### src/rtl/spi_pkg.sv
// Shared types and defaults for the byte-oriented SPI master.
package spi_pkg;

  localparam int DEF_DATA_W  = 8;
  localparam int DEF_CLK_DIV = 2;

  typedef enum logic [2:0] {
    ST_IDLE  = 3'd0,
    ST_LEAD  = 3'd1,
    ST_HIGH  = 3'd2,
    ST_LOW   = 3'd3,
    ST_TRAIL = 3'd4,
    ST_GAP   = 3'd5
  } state_t;

endpackage

### src/rtl/spi_master_byte_if.sv
// Byte handshake plus SPI pins between the SPI master and its surroundings.
interface spi_master_byte_if #(
  parameter int DATA_W = spi_pkg::DEF_DATA_W
);

  logic [DATA_W-1:0] tx_data;
  logic              tx_valid;
  logic              tx_ready;
  logic [DATA_W-1:0] rx_data;
  logic              rx_valid;
  logic              cs;
  logic              sclk;
  logic              mosi;
  logic              miso;

  modport master (
    input  tx_data, tx_valid, miso,
    output tx_ready, rx_data, rx_valid, cs, sclk, mosi
  );

  modport slave (
    output tx_data, tx_valid, miso,
    input  tx_ready, rx_data, rx_valid, cs, sclk, mosi
  );

endinterface

### src/rtl/spi_half_period_cnt.sv
// sclk half-period divider: counts while enabled, strobes on the last clk of a phase.
module spi_half_period_cnt #(
  parameter int CLK_DIV = spi_pkg::DEF_CLK_DIV
) (
  input  logic clk,
  input  logic rst_n,
  input  logic i_en,
  output logic o_phase_end
);

  logic [7:0] r_div_cnt;

  always_comb begin
    o_phase_end = i_en && (r_div_cnt == 8'(CLK_DIV - 1));
  end

  always_ff @(posedge clk or negedge rst_n) begin
    if (!rst_n) begin
      r_div_cnt <= '0;
    end else if (!i_en || o_phase_end) begin
      r_div_cnt <= '0;
    end else begin
      r_div_cnt <= r_div_cnt + 8'd1;
    end
  end

endmodule

### src/rtl/spi_master_byte.sv
// Mode-0, MSB-first SPI master: one byte per cs-framed transfer via valid/ready.
module spi_master_byte
  import spi_pkg::*;
#(
  parameter int DATA_W  = DEF_DATA_W,
  parameter int CLK_DIV = DEF_CLK_DIV
) (
  input  logic               clk,
  input  logic               rst_n,
  spi_master_byte_if.master  bus
);

  localparam int BCW = (DATA_W > 1) ? $clog2(DATA_W) : 1;

  state_t            r_state, w_state_nxt;
  logic [DATA_W-1:0] r_tx_sh, w_tx_sh_nxt;
  logic [DATA_W-1:0] r_rx_sh, w_rx_sh_nxt;
  logic [DATA_W-1:0] r_rx_data, w_rx_data_nxt;
  logic [BCW-1:0]    r_bit_cnt, w_bit_cnt_nxt;
  logic              r_cs, w_cs_nxt;
  logic              r_sclk, w_sclk_nxt;
  logic              r_mosi, w_mosi_nxt;
  logic              r_tx_ready, w_tx_ready_nxt;
  logic              r_rx_valid, w_rx_valid_nxt;
  logic              w_busy;
  logic              w_phase_end;
  logic              w_accept;

  always_comb begin
    w_busy   = (r_state != ST_IDLE);
    w_accept = bus.tx_valid && r_tx_ready;
  end

  spi_half_period_cnt #(
    .CLK_DIV (CLK_DIV)
  ) u_div (
    .clk         (clk),
    .rst_n       (rst_n),
    .i_en        (w_busy),
    .o_phase_end (w_phase_end)
  );

  always_ff @(posedge clk or negedge rst_n) begin
    if (!rst_n) begin
      r_state    <= ST_IDLE;
      r_tx_sh    <= '0;
      r_rx_sh    <= '0;
      r_rx_data  <= '0;
      r_bit_cnt  <= '0;
      r_cs       <= 1'b1;
      r_sclk     <= 1'b0;
      r_mosi     <= 1'b0;
      r_tx_ready <= 1'b1;
      r_rx_valid <= 1'b0;
    end else begin
      r_state    <= w_state_nxt;
      r_tx_sh    <= w_tx_sh_nxt;
      r_rx_sh    <= w_rx_sh_nxt;
      r_rx_data  <= w_rx_data_nxt;
      r_bit_cnt  <= w_bit_cnt_nxt;
      r_cs       <= w_cs_nxt;
      r_sclk     <= w_sclk_nxt;
      r_mosi     <= w_mosi_nxt;
      r_tx_ready <= w_tx_ready_nxt;
      r_rx_valid <= w_rx_valid_nxt;
    end
  end

  // miso is captured on the same clk edge that raises sclk, so the value seen
  // is the one the slave presented before its rising edge.
  always_comb begin
    w_state_nxt    = r_state;
    w_tx_sh_nxt    = r_tx_sh;
    w_rx_sh_nxt    = r_rx_sh;
    w_rx_data_nxt  = r_rx_data;
    w_bit_cnt_nxt  = r_bit_cnt;
    w_cs_nxt       = r_cs;
    w_sclk_nxt     = r_sclk;
    w_mosi_nxt     = r_mosi;
    w_tx_ready_nxt = r_tx_ready;
    w_rx_valid_nxt = 1'b0;
    case (r_state)
      ST_IDLE: begin
        w_cs_nxt   = 1'b1;
        w_sclk_nxt = 1'b0;
        if (w_accept) begin
          w_tx_sh_nxt    = bus.tx_data;
          w_cs_nxt       = 1'b0;
          w_mosi_nxt     = bus.tx_data[DATA_W-1];
          w_bit_cnt_nxt  = '0;
          w_tx_ready_nxt = 1'b0;
          w_state_nxt    = ST_LEAD;
        end
      end
      ST_LEAD, ST_LOW: begin
        if (w_phase_end) begin
          w_sclk_nxt  = 1'b1;
          w_rx_sh_nxt = {r_rx_sh[DATA_W-2:0], bus.miso};
          w_state_nxt = ST_HIGH;
        end
      end
      ST_HIGH: begin
        if (w_phase_end) begin
          w_sclk_nxt = 1'b0;
          if (r_bit_cnt == BCW'(DATA_W - 1)) begin
            w_state_nxt = ST_TRAIL;
          end else begin
            w_bit_cnt_nxt = r_bit_cnt + BCW'(1);
            w_tx_sh_nxt   = r_tx_sh << 1;
            w_mosi_nxt    = r_tx_sh[DATA_W-2];
            w_state_nxt   = ST_LOW;
          end
        end
      end
      ST_TRAIL: begin
        if (w_phase_end) begin
          w_cs_nxt       = 1'b1;
          w_rx_data_nxt  = r_rx_sh;
          w_rx_valid_nxt = 1'b1;
          w_state_nxt    = ST_GAP;
        end
      end
      ST_GAP: begin
        if (w_phase_end) begin
          w_tx_ready_nxt = 1'b1;
          w_state_nxt    = ST_IDLE;
        end
      end
      default: begin
        w_state_nxt = ST_IDLE;
      end
    endcase
  end

  always_comb begin
    bus.tx_ready = r_tx_ready;
    bus.rx_data  = r_rx_data;
    bus.rx_valid = r_rx_valid;
    bus.cs       = r_cs;
    bus.sclk     = r_sclk;
    bus.mosi     = r_mosi;
  end

endmodule

### src/flat_wrapper.sv
// flat-port wrapper written by rule: the top's interface ports become plain ports
module spi_master_byte_flat import spi_pkg::*;
#(
  parameter int DATA_W  = DEF_DATA_W,
  parameter int CLK_DIV = DEF_CLK_DIV
)
  (clk, rst_n, bus_tx_data, bus_tx_valid, bus_miso, bus_tx_ready, bus_rx_data, bus_rx_valid, bus_cs, bus_sclk, bus_mosi);
  spi_master_byte_if #(.DATA_W(DATA_W)) bus_i ();
  input  logic clk;
  input  logic rst_n;
  input wire logic [$bits(bus_i.tx_data)-1:0] bus_tx_data;
  input wire logic [$bits(bus_i.tx_valid)-1:0] bus_tx_valid;
  input wire logic [$bits(bus_i.miso)-1:0] bus_miso;
  output wire logic [$bits(bus_i.tx_ready)-1:0] bus_tx_ready;
  output wire logic [$bits(bus_i.rx_data)-1:0] bus_rx_data;
  output wire logic [$bits(bus_i.rx_valid)-1:0] bus_rx_valid;
  output wire logic [$bits(bus_i.cs)-1:0] bus_cs;
  output wire logic [$bits(bus_i.sclk)-1:0] bus_sclk;
  output wire logic [$bits(bus_i.mosi)-1:0] bus_mosi;
  assign bus_i.tx_data = bus_tx_data;
  assign bus_i.tx_valid = bus_tx_valid;
  assign bus_i.miso = bus_miso;
  assign bus_tx_ready = bus_i.tx_ready;
  assign bus_rx_data = bus_i.rx_data;
  assign bus_rx_valid = bus_i.rx_valid;
  assign bus_cs = bus_i.cs;
  assign bus_sclk = bus_i.sclk;
  assign bus_mosi = bus_i.mosi;
  spi_master_byte #(.DATA_W(DATA_W), .CLK_DIV(CLK_DIV)) u_core (.clk(clk), .rst_n(rst_n), .bus(bus_i));
endmodule
### config.mk
export PLATFORM = ihp-sg13g2
export DESIGN_NAME = spi_master_byte_flat
export DESIGN_NICKNAME = d
export VERILOG_FILES = /design/src/rtl/spi_pkg.sv /design/src/rtl/spi_master_byte_if.sv /design/src/rtl/spi_half_period_cnt.sv /design/src/rtl/spi_master_byte.sv /design/src/flat_wrapper.sv
export SDC_FILE = /design/constraint.sdc
export NUM_CORES = 1
export LEC_CHECK = 0
export ABC_CLOCK_PERIOD_IN_PS = 3000
export BUFFER_PORTS_ARGS = -buffer_cell sg13g2_buf_2
export CAP_MARGIN = 30
export CORE_MARGIN = 17
export CORE_UTILIZATION = 35
export DETAILED_ROUTE_END_ITERATION = 12
export MAX_ROUTING_LAYER = Metal4
export PLACE_DENSITY = 0.63
export RECOVER_POWER = 25
export SYNTH_ARGS = -nofsm -noshare
export SYNTH_HDL_FRONTEND = slang
export SYNTH_SLANG_ARGS = --single-unit
### constraint.sdc
create_clock -name clk -period 3 [get_ports clk]
set_clock_uncertainty 0.1 [all_clocks]
set_input_delay 0.6 -clock clk [delete_from_list [all_inputs] [get_ports clk]]
set_output_delay 0.6 -clock clk [all_outputs]
set_load 0.005 [all_outputs]
==> impl_metrics.env, run 1 <==
export IMPL_total_power_w=0.00167
export IMPL_startpoint_type="flip-flop"
export IMPL_grt_pass1_vias=1315
export IMPL_detail_route_antenna_nets=0
export IMPL_worst_slew_pin_slew_ps=258
export IMPL_yosys_warnings=1
export IMPL_drv_fanout=0
export IMPL_ys_flop_type="dfrbpq_1"
export IMPL_outcome="completed"
export IMPL_rsz0062_at_grt="false"
export IMPL_vias_per_cell=6.03
export IMPL_power_leakage_nw=364
export IMPL_syn_inst=156
export IMPL_cts_root_buf="buf_4"
export IMPL_critPathKind="flip-flop to flip-flop"
export IMPL_grt_pass1_wl_um=7830
export IMPL_fillers=575
export IMPL_ys_seq_area_share_pct=59.7
export IMPL_r2r_slack_ps=1440
export IMPL_portBuffers=24
export IMPL_cts_sinks=42
export IMPL_critical_path_required_ps=3010
export IMPL_pwr_share_comb_pct=20.1
export IMPL_die_width_um=133
export IMPL_place_area_sq_mm=0.00366
export IMPL_syn_area_per_cell_sq_um=22.1
export IMPL_powerDensity_mw_per_mm2=438
export IMPL_wirelength_um=4750
export IMPL_drtPass1Iterations=4
export IMPL_cp_startpoint="u_core.u_div.r_div_cnt[4]"
export IMPL_multi_input_comb_area_sq_mm=0.00125
export IMPL_synth_common_cells="dfrbpq_1 (42), mux2_1 (30), nor2_1 (14), o21ai_1 (10), inv_1 (8)"
export IMPL_core_area_sq_mm=0.00934
export IMPL_drt_initial_drc_count=69
export IMPL_ioPinCount=25
export IMPL_gp_congestion=0.539
export IMPL_synthTopCellsByArea="dfrbpq_1 (60%), mux2_1 (16%), nor2_1 (2.9%), o21ai_1 (2.6%), xor2_1 (2.1%)"
export IMPL_seqCellArea_sq_mm=0.00206
export IMPL_finalHoldViolCount=0
export IMPL_setup_tns_ps=0
export IMPL_cts_clk_slew_worst_paths_ps=40
export IMPL_dieArea_sq_mm=0.0178
export IMPL_cp_arrival_ps=1570
export IMPL_r2r_cells=5
export IMPL_yosysTopAreaCellShare_pct=59.7
export IMPL_dpl_hpwl_um=3590
export IMPL_drive_gt1_share_pct=16.9
export IMPL_hp_class="flip-flop to flip-flop"
export IMPL_tap_cells=0
export IMPL_p_int_w=0.00131
export IMPL_fin_crit_ps=1560
export IMPL_initial_utilization_pct=36.9
export IMPL_fmaxAchievable_ghz=0.641
export IMPL_antenna_found_initial=0
export IMPL_reg2reg_to="u_core.bus.rx_data[3]"
export IMPL_grt_max_degree=9
export IMPL_yosysMostFrequentCell="dfrbpq_1"
export IMPL_cts_tree="built"
export IMPL_antenna_cells=0
export IMPL_relSlewSlack_pct=89.7
export IMPL_overflow=0
export IMPL_htreeDepth=3
export IMPL_cp_max_fo=8
export IMPL_area_growth_pct=10.6
export IMPL_cts_resized=0
export IMPL_p_sw_w=0.000357
export IMPL_synth_cell_types=28
export IMPL_synth_area_sq_mm=0.00345
export IMPL_row_count=25
export IMPL_numCtsBuffers=9
export IMPL_p_sw_share_pct=21.4
export IMPL_cts_hold_buffers=0
export IMPL_vias=1213
export IMPL_setup_viol=0
export IMPL_clkPwrFrac_pct=14.5
export IMPL_nets=209
export IMPL_fp_dieH_um=133
export IMPL_grt_usage_pct=5.63
export IMPL_syn_nets=168
export IMPL_post_route_period_util_pct=52.0
export IMPL_post_route_cell_area_sq_mm=0.00381
export IMPL_cp_end_kind="flip-flop"
export IMPL_seqPwrFrac_pct=65.5
export IMPL_post_drt_wl_per_cell_um=23.6
export IMPL_r2r_start="u_core.u_div.r_div_cnt[4]"
export IMPL_cp_endpoint="u_core.bus.rx_data[3]"
export IMPL_final_util_pct=40.8
export IMPL_clock_latency_ps=220
export IMPL_post_cts_setup_buffers=0
export IMPL_cts_buffer_depth=2
export IMPL_netlist_top_cell_by_area="dfrbpq_1"
export IMPL_drc_errors=0
export IMPL_slew_viol_final=0
export IMPL_maxCapViolCount=0
export IMPL_synth_seq_cells=42
export IMPL_ir_drop_mv=2.09
## flip-flops by register name (all words and copies together) (netlist names)
signal	cells
u_core.r_rx_sh	8
u_core.bus.rx_valid	1
u_core.r_bit_cnt	3
u_core.r_state	3
u_core.u_div.r_div_cnt	8
u_core.r_tx_sh	7
u_core.bus.rx_data	8
u_core.bus.tx_ready	1
u_core.bus.cs	1
u_core.bus.mosi	1
u_core.bus.sclk	1
## cells by family after synthesis
kind of cell	Yosys count	share of synthesized area [%]
flops	42	59.7
xor+xnor	7	2.95
simple gates	43	11.8
mux	30	15.8
buf+inv	13	3.68
compound gates	21	6.05
## per-stage QoR
step                setup slack (ps)  hold slack, ps  cells
floorplan                       1560             176    156
global placement                1280             192    186
detailed placement              1240             192    186
CTS                             1490             205    201
global route                    1280             235    201
finish                          1440             203    201
## cells in the final DEF, fill, tap and decap left out
cell	netlist	final
inv_1	8	14
a21o_1	3	3
a21oi_1	6	6
nor3_2	1	1
and4_1	2	2
a221oi_1	1	1
buf_4	2	9
xor2_1	5	5
nand4_1	4	4
buf_1	1	12
nand2_2	1	1
a22oi_1	1	1
nor2b_1	2	2
xnor2_1	2	2
nor3_1	2	2
nand3_1	4	4
nand2b_1	3	3
and3_1	2	2
mux2_1	30	30
nor2_1	14	14
and2_1	1	1
o21ai_1	10	10
nand2_1	3	3
or2_1	2	2
dfrbpq_1	42	42
buf_2	0	23
nor4_1	1	2
## how the worst min path moves through the flow
stage,from,slack [ps],to,cells past startpoint
final,u_core.r_tx_sh[0],200,u_core.r_tx_sh[0],2
after global routing,u_core.r_rx_sh[7],230,u_core.bus.rx_data[7],1
after CTS,u_core.r_tx_sh[0],200,u_core.r_tx_sh[0],2
after detailed placement,u_core.r_tx_sh[0],190,u_core.r_tx_sh[0],2
after global placement,u_core.r_tx_sh[0],190,u_core.r_tx_sh[0],2
after floorplan,u_core.r_tx_sh[0],180,u_core.r_tx_sh[0],2
## worst max-delay path: stages (launching register included)
cell and delay (ps):
dfrbpq_1 220, nor4_1 270, nand3_1 280, nor3_2 150
buf_1 230, mux2_1 200
## metal layers
metal | track usage, % | wire length, um
Metal2 | 9.32 | 2510
Metal4 | 0 | 60
Metal3 | 7.10 | 2180
Metal5 | - | 0
## cell type report
type                            count  area share (%)
Sequential cell                    42            54.0
Multi-Input combinational cell    101            32.8
Timing Repair Buffer               35            7.76
Clock buffer                        9            3.43
Inverter                            8            1.14
Clock inverter                      6           0.857
## power groups by stage
stage / registers (W) / logic (W) / clock network (W)
6_report: 0.00109 / 0.000335 / 0.000241
5_1_grt: 0.00111 / 0.000374 / 0.000276
4_1_cts: 0.00110 / 0.000341 / 0.000252
3_5_place_dp: 0.00111 / 0.000337 / 0
3_3_place_gp: 0.00111 / 0.000334 / 0
2_1_floorplan: 0.00108 / 0.000276 / 0
No activity file was read; power rests on OpenSTA's default activity.
==> run 2: changes to the inputs <==
--- a/config.mk
+++ b/config.mk
@@ -5,14 +5,15 @@
 export SDC_FILE = /design/constraint.sdc
 export NUM_CORES = 1
 export LEC_CHECK = 0
-export ABC_CLOCK_PERIOD_IN_PS = 3000
+export ABC_AREA = 1
+export ABC_CLOCK_PERIOD_IN_PS = 1300
 export BUFFER_PORTS_ARGS = -buffer_cell sg13g2_buf_2
 export CAP_MARGIN = 30
 export CORE_MARGIN = 17
 export CORE_UTILIZATION = 35
 export DETAILED_ROUTE_END_ITERATION = 12
 export MAX_ROUTING_LAYER = Metal4
-export PLACE_DENSITY = 0.63
+export PLACE_DENSITY = 0.65
 export RECOVER_POWER = 25
 export SYNTH_ARGS = -nofsm -noshare
 export SYNTH_HDL_FRONTEND = slang
==> constraint.sdc (replaced) <==
create_clock -name clk -period 1.3 [get_ports clk]
set_clock_uncertainty 0.1 [all_clocks]
set_input_delay 0.26 -clock clk [delete_from_list [all_inputs] [get_ports clk]]
set_output_delay 0.26 -clock clk [all_outputs]
set_load 0.005 [all_outputs]
==> run 2 against run 1 <==
  * Routed wire length rose by 23%
  * Die area is 3.4% higher
  * Sequential cell count unchanged
  * Critical endpoint is now u_core.r_bit_cnt[0]
  * Largest cell class unchanged
  * Largest power group unchanged
  * Highest routed layer unchanged
==> impl_metrics.env, run 2 <==
export IMPL_outcome="completed"
export IMPL_row_count=26
export IMPL_clock_latency_ps=230
export IMPL_grt_usage_pct=6.56
export IMPL_multi_input_comb_area_sq_mm=0.00127
export IMPL_synth_area_sq_mm=0.00361
export IMPL_initial_utilization_pct=36.4
export IMPL_powerDensity_mw_per_mm2=569
export IMPL_layout_common_cells="nand2_1 (63), dfrbpq_1 (42), inv_1 (38)"
export IMPL_seqCellArea_sq_mm=0.00206
export IMPL_fin_crit_ps=1170
export IMPL_drive_gt1_share_pct=17.4
export IMPL_synthTopCellsByArea="dfrbpq_1 (57%), nand2_1 (13%), o21ai_1 (7.3%), inv_1 (4.8%), nand3_1 (4.0%)"
export IMPL_power_leakage_nw=374
export IMPL_cp_arrival_ps=1180
export IMPL_portBuffers=24
export IMPL_detail_route_antenna_nets=0
export IMPL_antenna_cells=0
export IMPL_preCtsSetupSlack_ps=89.0
export IMPL_metal3WireLength_um=2430
export IMPL_antenna_found_initial=0
export IMPL_grt_max_degree=9
export IMPL_syn_nets=247
export IMPL_ys_seq_area_share_pct=57.0
export IMPL_drc_errors=0
export IMPL_cp_end_kind="flip-flop"
export IMPL_setup_tns_ps=0
export IMPL_fin_ws_ps=131
export IMPL_htreeDepth=3
export IMPL_setup_viol=0
export IMPL_cts_buffer_depth=2
export IMPL_cts_clk_slew_worst_paths_ps=50
export IMPL_synth_common_cells="nand2_1 (63), dfrbpq_1 (42), inv_1 (32), o21ai_1 (29), nand3_1 (16)"
export IMPL_gp_congestion=0.562
export IMPL_vias_per_cell=5.39
export IMPL_ir_drop_mv=6.33
export IMPL_ioPinCount=25
export IMPL_grt_pass1_vias=1626
export IMPL_fmaxAchievable_ghz=0.855
export IMPL_synth_seq_cells=42
export IMPL_tap_cells=0
export IMPL_slew_viol_final=0
export IMPL_worst_slew_pin_slew_ps=237
export IMPL_cts_tree="built"
export IMPL_nets=301
export IMPL_wirelength_um=5850
export IMPL_vias=1578
export IMPL_rsz0062_at_grt="false"
export IMPL_core_area_sq_mm=0.00991
export IMPL_yosysTopAreaCellShare_pct=57.0
export IMPL_yosys_warnings=1
export IMPL_fillers=638
export IMPL_total_power_w=0.00234
export IMPL_critPathKind="flip-flop to flip-flop"
export IMPL_relSlewSlack_pct=90.6
export IMPL_post_drt_wl_per_cell_um=20.0
export IMPL_maxCapViolCount=0
export IMPL_drtPass1Iterations=4
export IMPL_post_route_period_util_pct=90.0
export IMPL_syn_area_per_cell_sq_um=15.3
export IMPL_cts_root_buf="buf_4"
export IMPL_cp_max_fo=7
export IMPL_metal2_length_um=3280
export IMPL_startpoint_type="flip-flop"
export IMPL_drt_initial_drc_count=161
export IMPL_finalHoldViolCount=0
export IMPL_synth_cell_types=21
export IMPL_critical_path_required_ps=1310
export IMPL_wl_metal4_um=128
export IMPL_syn_inst=235
export IMPL_final_util_pct=41.5
export IMPL_numCtsBuffers=9
export IMPL_die_width_um=136
export IMPL_overflow=0
export IMPL_area_growth_pct=13.9
export IMPL_netlist_top_cell_by_area="dfrbpq_1"
export IMPL_hp_class="input pin to flip-flop"
export IMPL_cts_hold_buffers=0
export IMPL_grt_pass1_wl_um=9610
export IMPL_dieArea_sq_mm=0.0184
export IMPL_fp_dieH_um=136
export IMPL_cts_sinks=42
export IMPL_ys_flop_type="dfrbpq_1"
export IMPL_layout_commonest_cell="nand2_1"
export IMPL_r2r_cells=9
export IMPL_worstHoldPathCells=3
export IMPL_dpl_hpwl_um=4380
export IMPL_yosysMostFrequentCell="nand2_1"
export IMPL_drv_fanout=0
run 2: what timing repair did:
item,CTS,global route
endpoints found under the setup margin,0,12
setup buffers,0,1
resized for setup,0,3
run 2: layout make-up:
class / count / area share [%]
flip-flops and latches: 42 / 50.1
multi-input cells: 152 / 30.8
repair buffers: 50 / 10.5
inverters: 34 / 4.59
clock buffers: 9 / 3.18
clock inverters: 6 / 0.795
run 2: cell families (layout without fill, tap and decap cells):
| group | count (synthesis) | count (layout) | share of synthesized area [%] |
|---|---|---|---|
| buffers and inverters | 41 | 99 | 7.95 |
| flip-flops | 42 | 42 | 57.0 |
| AO/OA/AOI/OAI | 34 | 34 | 8.60 |
| AND/OR/NAND/NOR | 118 | 118 | 26.4 |
run 2: worst max-delay path, cell delays in order, from the launching register on:
cell and delay [ps]:
dfrbpq_1 250, nor2_2 80, inv_1 90, nor2_2 60
nand2_1 40, nor2b_2 160, nand2_2 70, buf_2 110
nand2_1 40, nand2b_1 60
run 2: per-stage QoR:
stage	std cells	cell area, sq um	hold WS (ps)
floorplan	235	3610	164
detailed placement	277	3930	178
CTS	292	4100	82.9
global route	293	4110	88.3
global placement	277	3930	176
finish	293	4110	91.3
run 2: path summary, 6_finish.rpt:
check,slack (ps),to,startpoint
min in group asynchronous,230,u_core.r_bit_cnt[0],rst_n
worst max register to register,130,u_core.r_bit_cnt[0],u_core.r_state[0]
worst min-delay path,90,u_core.r_tx_sh[0],bus_tx_data[0]
worst min register to register,190,u_core.r_rx_sh[7],u_core.r_rx_sh[6]
worst max-delay path,130,u_core.r_bit_cnt[0],u_core.r_state[0]
max in group asynchronous,570,u_core.bus.rx_data[7],rst_n
run 2: routing by layer:
layer	GRT usage, %	vias to the layer above	share of wire (%)
Metal5	-	-	0
Metal4	0	0	2.2
Metal3	6.89	25	42
Metal1	-	888	-
Metal2	12.7	665	56
run 2: report_power, final:
| group | total [W] | switching, W | internal [W] |
|---|---|---|---|
| Combinational | 0.0000362 | 0.0000228 | 0.0000134 |
| Sequential | 0.00173 | 0 | 0.00173 |
| Clock | 0.000568 | 0.000300 | 0.000268 |
| Total | 0.00234 | 0.000323 | 0.00201 |
==> run 3: changes to the inputs <==
--- a/config.mk
+++ b/config.mk
@@ -5,15 +5,16 @@
 export SDC_FILE = /design/constraint.sdc
 export NUM_CORES = 1
 export LEC_CHECK = 0
-export ABC_AREA = 1
 export ABC_CLOCK_PERIOD_IN_PS = 1300
 export BUFFER_PORTS_ARGS = -buffer_cell sg13g2_buf_2
 export CAP_MARGIN = 30
+export CELL_PAD_IN_SITES_DETAIL_PLACEMENT = 1
+export CELL_PAD_IN_SITES_GLOBAL_PLACEMENT = 2
 export CORE_MARGIN = 17
 export CORE_UTILIZATION = 35
 export DETAILED_ROUTE_END_ITERATION = 12
 export MAX_ROUTING_LAYER = Metal4
-export PLACE_DENSITY = 0.65
+export PLACE_DENSITY = 0.82
 export RECOVER_POWER = 25
 export SYNTH_ARGS = -nofsm -noshare
 export SYNTH_HDL_FRONTEND = slang
==> run 3 against run 2 <==
  * Via count fell by 17%
  * Critical path type unchanged
  * Largest power group unchanged
  * Clock power fell by 2%
  * Combinational power rose to 24 times the previous value
  * Sequential power rose by 46%
  * Global-route usage down 0.062 points
  * Maximum frequency is 3.4% lower
  * Setup slack worse by 41 ps
  * Critical path depth fell by 4
==> impl_metrics.env, run 3 (synthesized netlist as in run 1, its figures left out) <==
export IMPL_cp_end_kind="flip-flop"
export IMPL_setup_tns_ps=0
export IMPL_layout_common_cells="dfrbpq_1 (41), mux2_1 (30), buf_2 (25)"
export IMPL_vias=1302
export IMPL_detail_route_antenna_nets=0
export IMPL_grt_pass1_wl_um=9130
export IMPL_overflow=0
export IMPL_vias_per_cell=6.06
export IMPL_grt_pass1_vias=1394
export IMPL_post_drt_wl_per_cell_um=26.7
export IMPL_r2r_slack_ps=90
export IMPL_grt_max_degree=9
export IMPL_ioPinCount=25
export IMPL_cp_max_fo=8
export IMPL_cts_sinks=42
export IMPL_post_route_period_util_pct=93.1
export IMPL_p_sw_w=0.000883
export IMPL_p_sw_share_pct=22.4
export IMPL_dpl_hpwl_um=4410
export IMPL_fmaxAchievable_ghz=0.826
export IMPL_row_count=25
export IMPL_cts_tree="built"
export IMPL_dieArea_sq_mm=0.0178
export IMPL_area_growth_pct=14.5
export IMPL_drt_initial_drc_count=70
export IMPL_place_area_sq_mm=0.00377
export IMPL_ir_drop_mv=5.77
export IMPL_slew_viol_final=0
export IMPL_fp_dieH_um=133
export IMPL_seqPwrFrac_pct=64.2
export IMPL_drtPass1Iterations=4
export IMPL_antenna_cells=0
export IMPL_htreeDepth=3
export IMPL_outcome="completed"
export IMPL_numCtsBuffers=9
export IMPL_cts_hold_buffers=0
export IMPL_setup_viol=0
export IMPL_grt_usage_pct=6.49
export IMPL_fin_crit_ps=1210
export IMPL_cts_buffer_depth=2
export IMPL_post_route_cell_area_sq_mm=0.00395
export IMPL_die_width_um=133
export IMPL_tap_cells=0
export IMPL_cts_root_buf="buf_4"
export IMPL_wirelength_um=5730
export IMPL_antenna_found_initial=0
export IMPL_initial_utilization_pct=36.9
export IMPL_core_area_sq_mm=0.00934
export IMPL_hp_class="input pin to flip-flop"
export IMPL_drc_errors=0
export IMPL_worst_slew_pin_slew_ps=217
export IMPL_max_stage_delay_ps=210
export IMPL_reg2reg_to="u_core.bus.rx_data[5]"
export IMPL_crit_chain="nor4_2 -> nand3_1 -> nor3_2 -> buf_8 -> mux2_1"
export IMPL_cp_arrival_ps=1220
export IMPL_drive_gt1_share_pct=18.6
export IMPL_cts_clk_slew_worst_paths_ps=50
export IMPL_r2r_start="u_core.u_div.r_div_cnt[5]"
export IMPL_clkPwrFrac_pct=14.0
export IMPL_clock_latency_ps=230
export IMPL_critical_path_required_ps=1310
export IMPL_relSlewSlack_pct=91.4
export IMPL_power_leakage_nw=339
export IMPL_rsz0062_at_grt="false"
export IMPL_layout_commonest_cell="dfrbpq_1"
export IMPL_p_int_w=0.00306
export IMPL_critPathKind="flip-flop to flip-flop"
export IMPL_cp_startpoint="u_core.u_div.r_div_cnt[5]"
export IMPL_fillers=621
export IMPL_seqCellArea_sq_mm=0.00206
export IMPL_drv_fanout=0
export IMPL_startpoint_type="flip-flop"
export IMPL_multi_input_comb_area_sq_mm=0.00126
export IMPL_pwr_share_comb_pct=21.8
export IMPL_cp_endpoint="u_core.bus.rx_data[5]"
export IMPL_gp_congestion=0.556
export IMPL_nets=223
export IMPL_r2r_cells=5
export IMPL_maxCapViolCount=0
export IMPL_finalHoldViolCount=0
export IMPL_portBuffers=24
export IMPL_slowest_stage="dfrbpq_2"
export IMPL_powerDensity_mw_per_mm2=999
## run 3: cell types whose count changed in the layout (fill, tap and decap cells not counted), moves of 3 or more
cell,previous run,this run
nand4_1,1,4
mux2_1,0,30
buf_1,20,23
nand3_1,16,4
o21ai_1,29,10
buf_2,29,25
xor2_1,0,5
nand2_1,63,3
nor2_2,6,0
nor3_1,8,2
inv_1,38,14
## run 3: how the worst min path moves through the flow
stage,start,to,depth (start not counted),slack [ps]
2_1_floorplan,u_core.r_tx_sh[0],u_core.r_tx_sh[0],2,180
3_3_place_gp,u_core.r_tx_sh[0],u_core.r_tx_sh[0],2,190
3_5_place_dp,u_core.r_tx_sh[0],u_core.r_tx_sh[0],2,200
4_1_cts,bus_tx_data[0],u_core.r_tx_sh[0],3,90
5_1_grt,bus_tx_data[0],u_core.r_tx_sh[0],3,80
6_report,bus_tx_data[0],u_core.r_tx_sh[0],3,90
## run 3: timing repair
item,CTS,global route
endpoints found under the setup margin,0,27
resized for setup,0,3
setup buffers,0,2
## run 3: worst max-delay path: cells and delay by family, from the launching register on
family	cells	cell delay, ps
flip-flops	1	210
AND/OR/NAND/NOR	3	510
buffers and inverters	1	130
multiplexers	1	150
## run 3: layout make-up
cell class | count | area share [%]
sequential | 42 | 52.2
inverter | 8 | 1.10
multi-input combinational | 101 | 32.0
clock buffer | 9 | 3.31
clock inverter | 6 | 0.827
timing repair buffer | 49 | 10.6
## run 3: stage by stage
step	setup WS (ps)	hold slack, ps	power, W	std cells	util (%)
after global routing	2.09	78.4	0.00415	215	42.3
final	89.1	92.9	0.00394	215	42.3
after detailed placement	37.4	198	0.00341	198	40.3
after CTS	16.3	87.9	0.00397	213	42.1
after global placement	90.0	188	0.00334	198	40.3
after floorplan	103	176	0.00313	156	-
## run 3: per-layer routing
| layer | vias up | global-route usage (%) | routed length (um) |
|---|---|---|---|
| Metal1 | 699 | - | - |
| Metal2 | 590 | 12.3 | 3240 |
| Metal3 | 13 | 7.00 | 2440 |
| Metal4 | 0 | 0 | 54 |
| Metal5 | - | - | 0 |
## run 3: power groups by stage
stage | Combinational, W | Sequential, W | Clock (W)
5_1_grt | 0.000943 | 0.00259 | 0.000622
6_report | 0.000858 | 0.00253 | 0.000554
2_1_floorplan | 0.000637 | 0.00249 | 0
4_1_cts | 0.000855 | 0.00254 | 0.000573
3_5_place_dp | 0.000850 | 0.00256 | 0
3_3_place_gp | 0.000804 | 0.00253 | 0
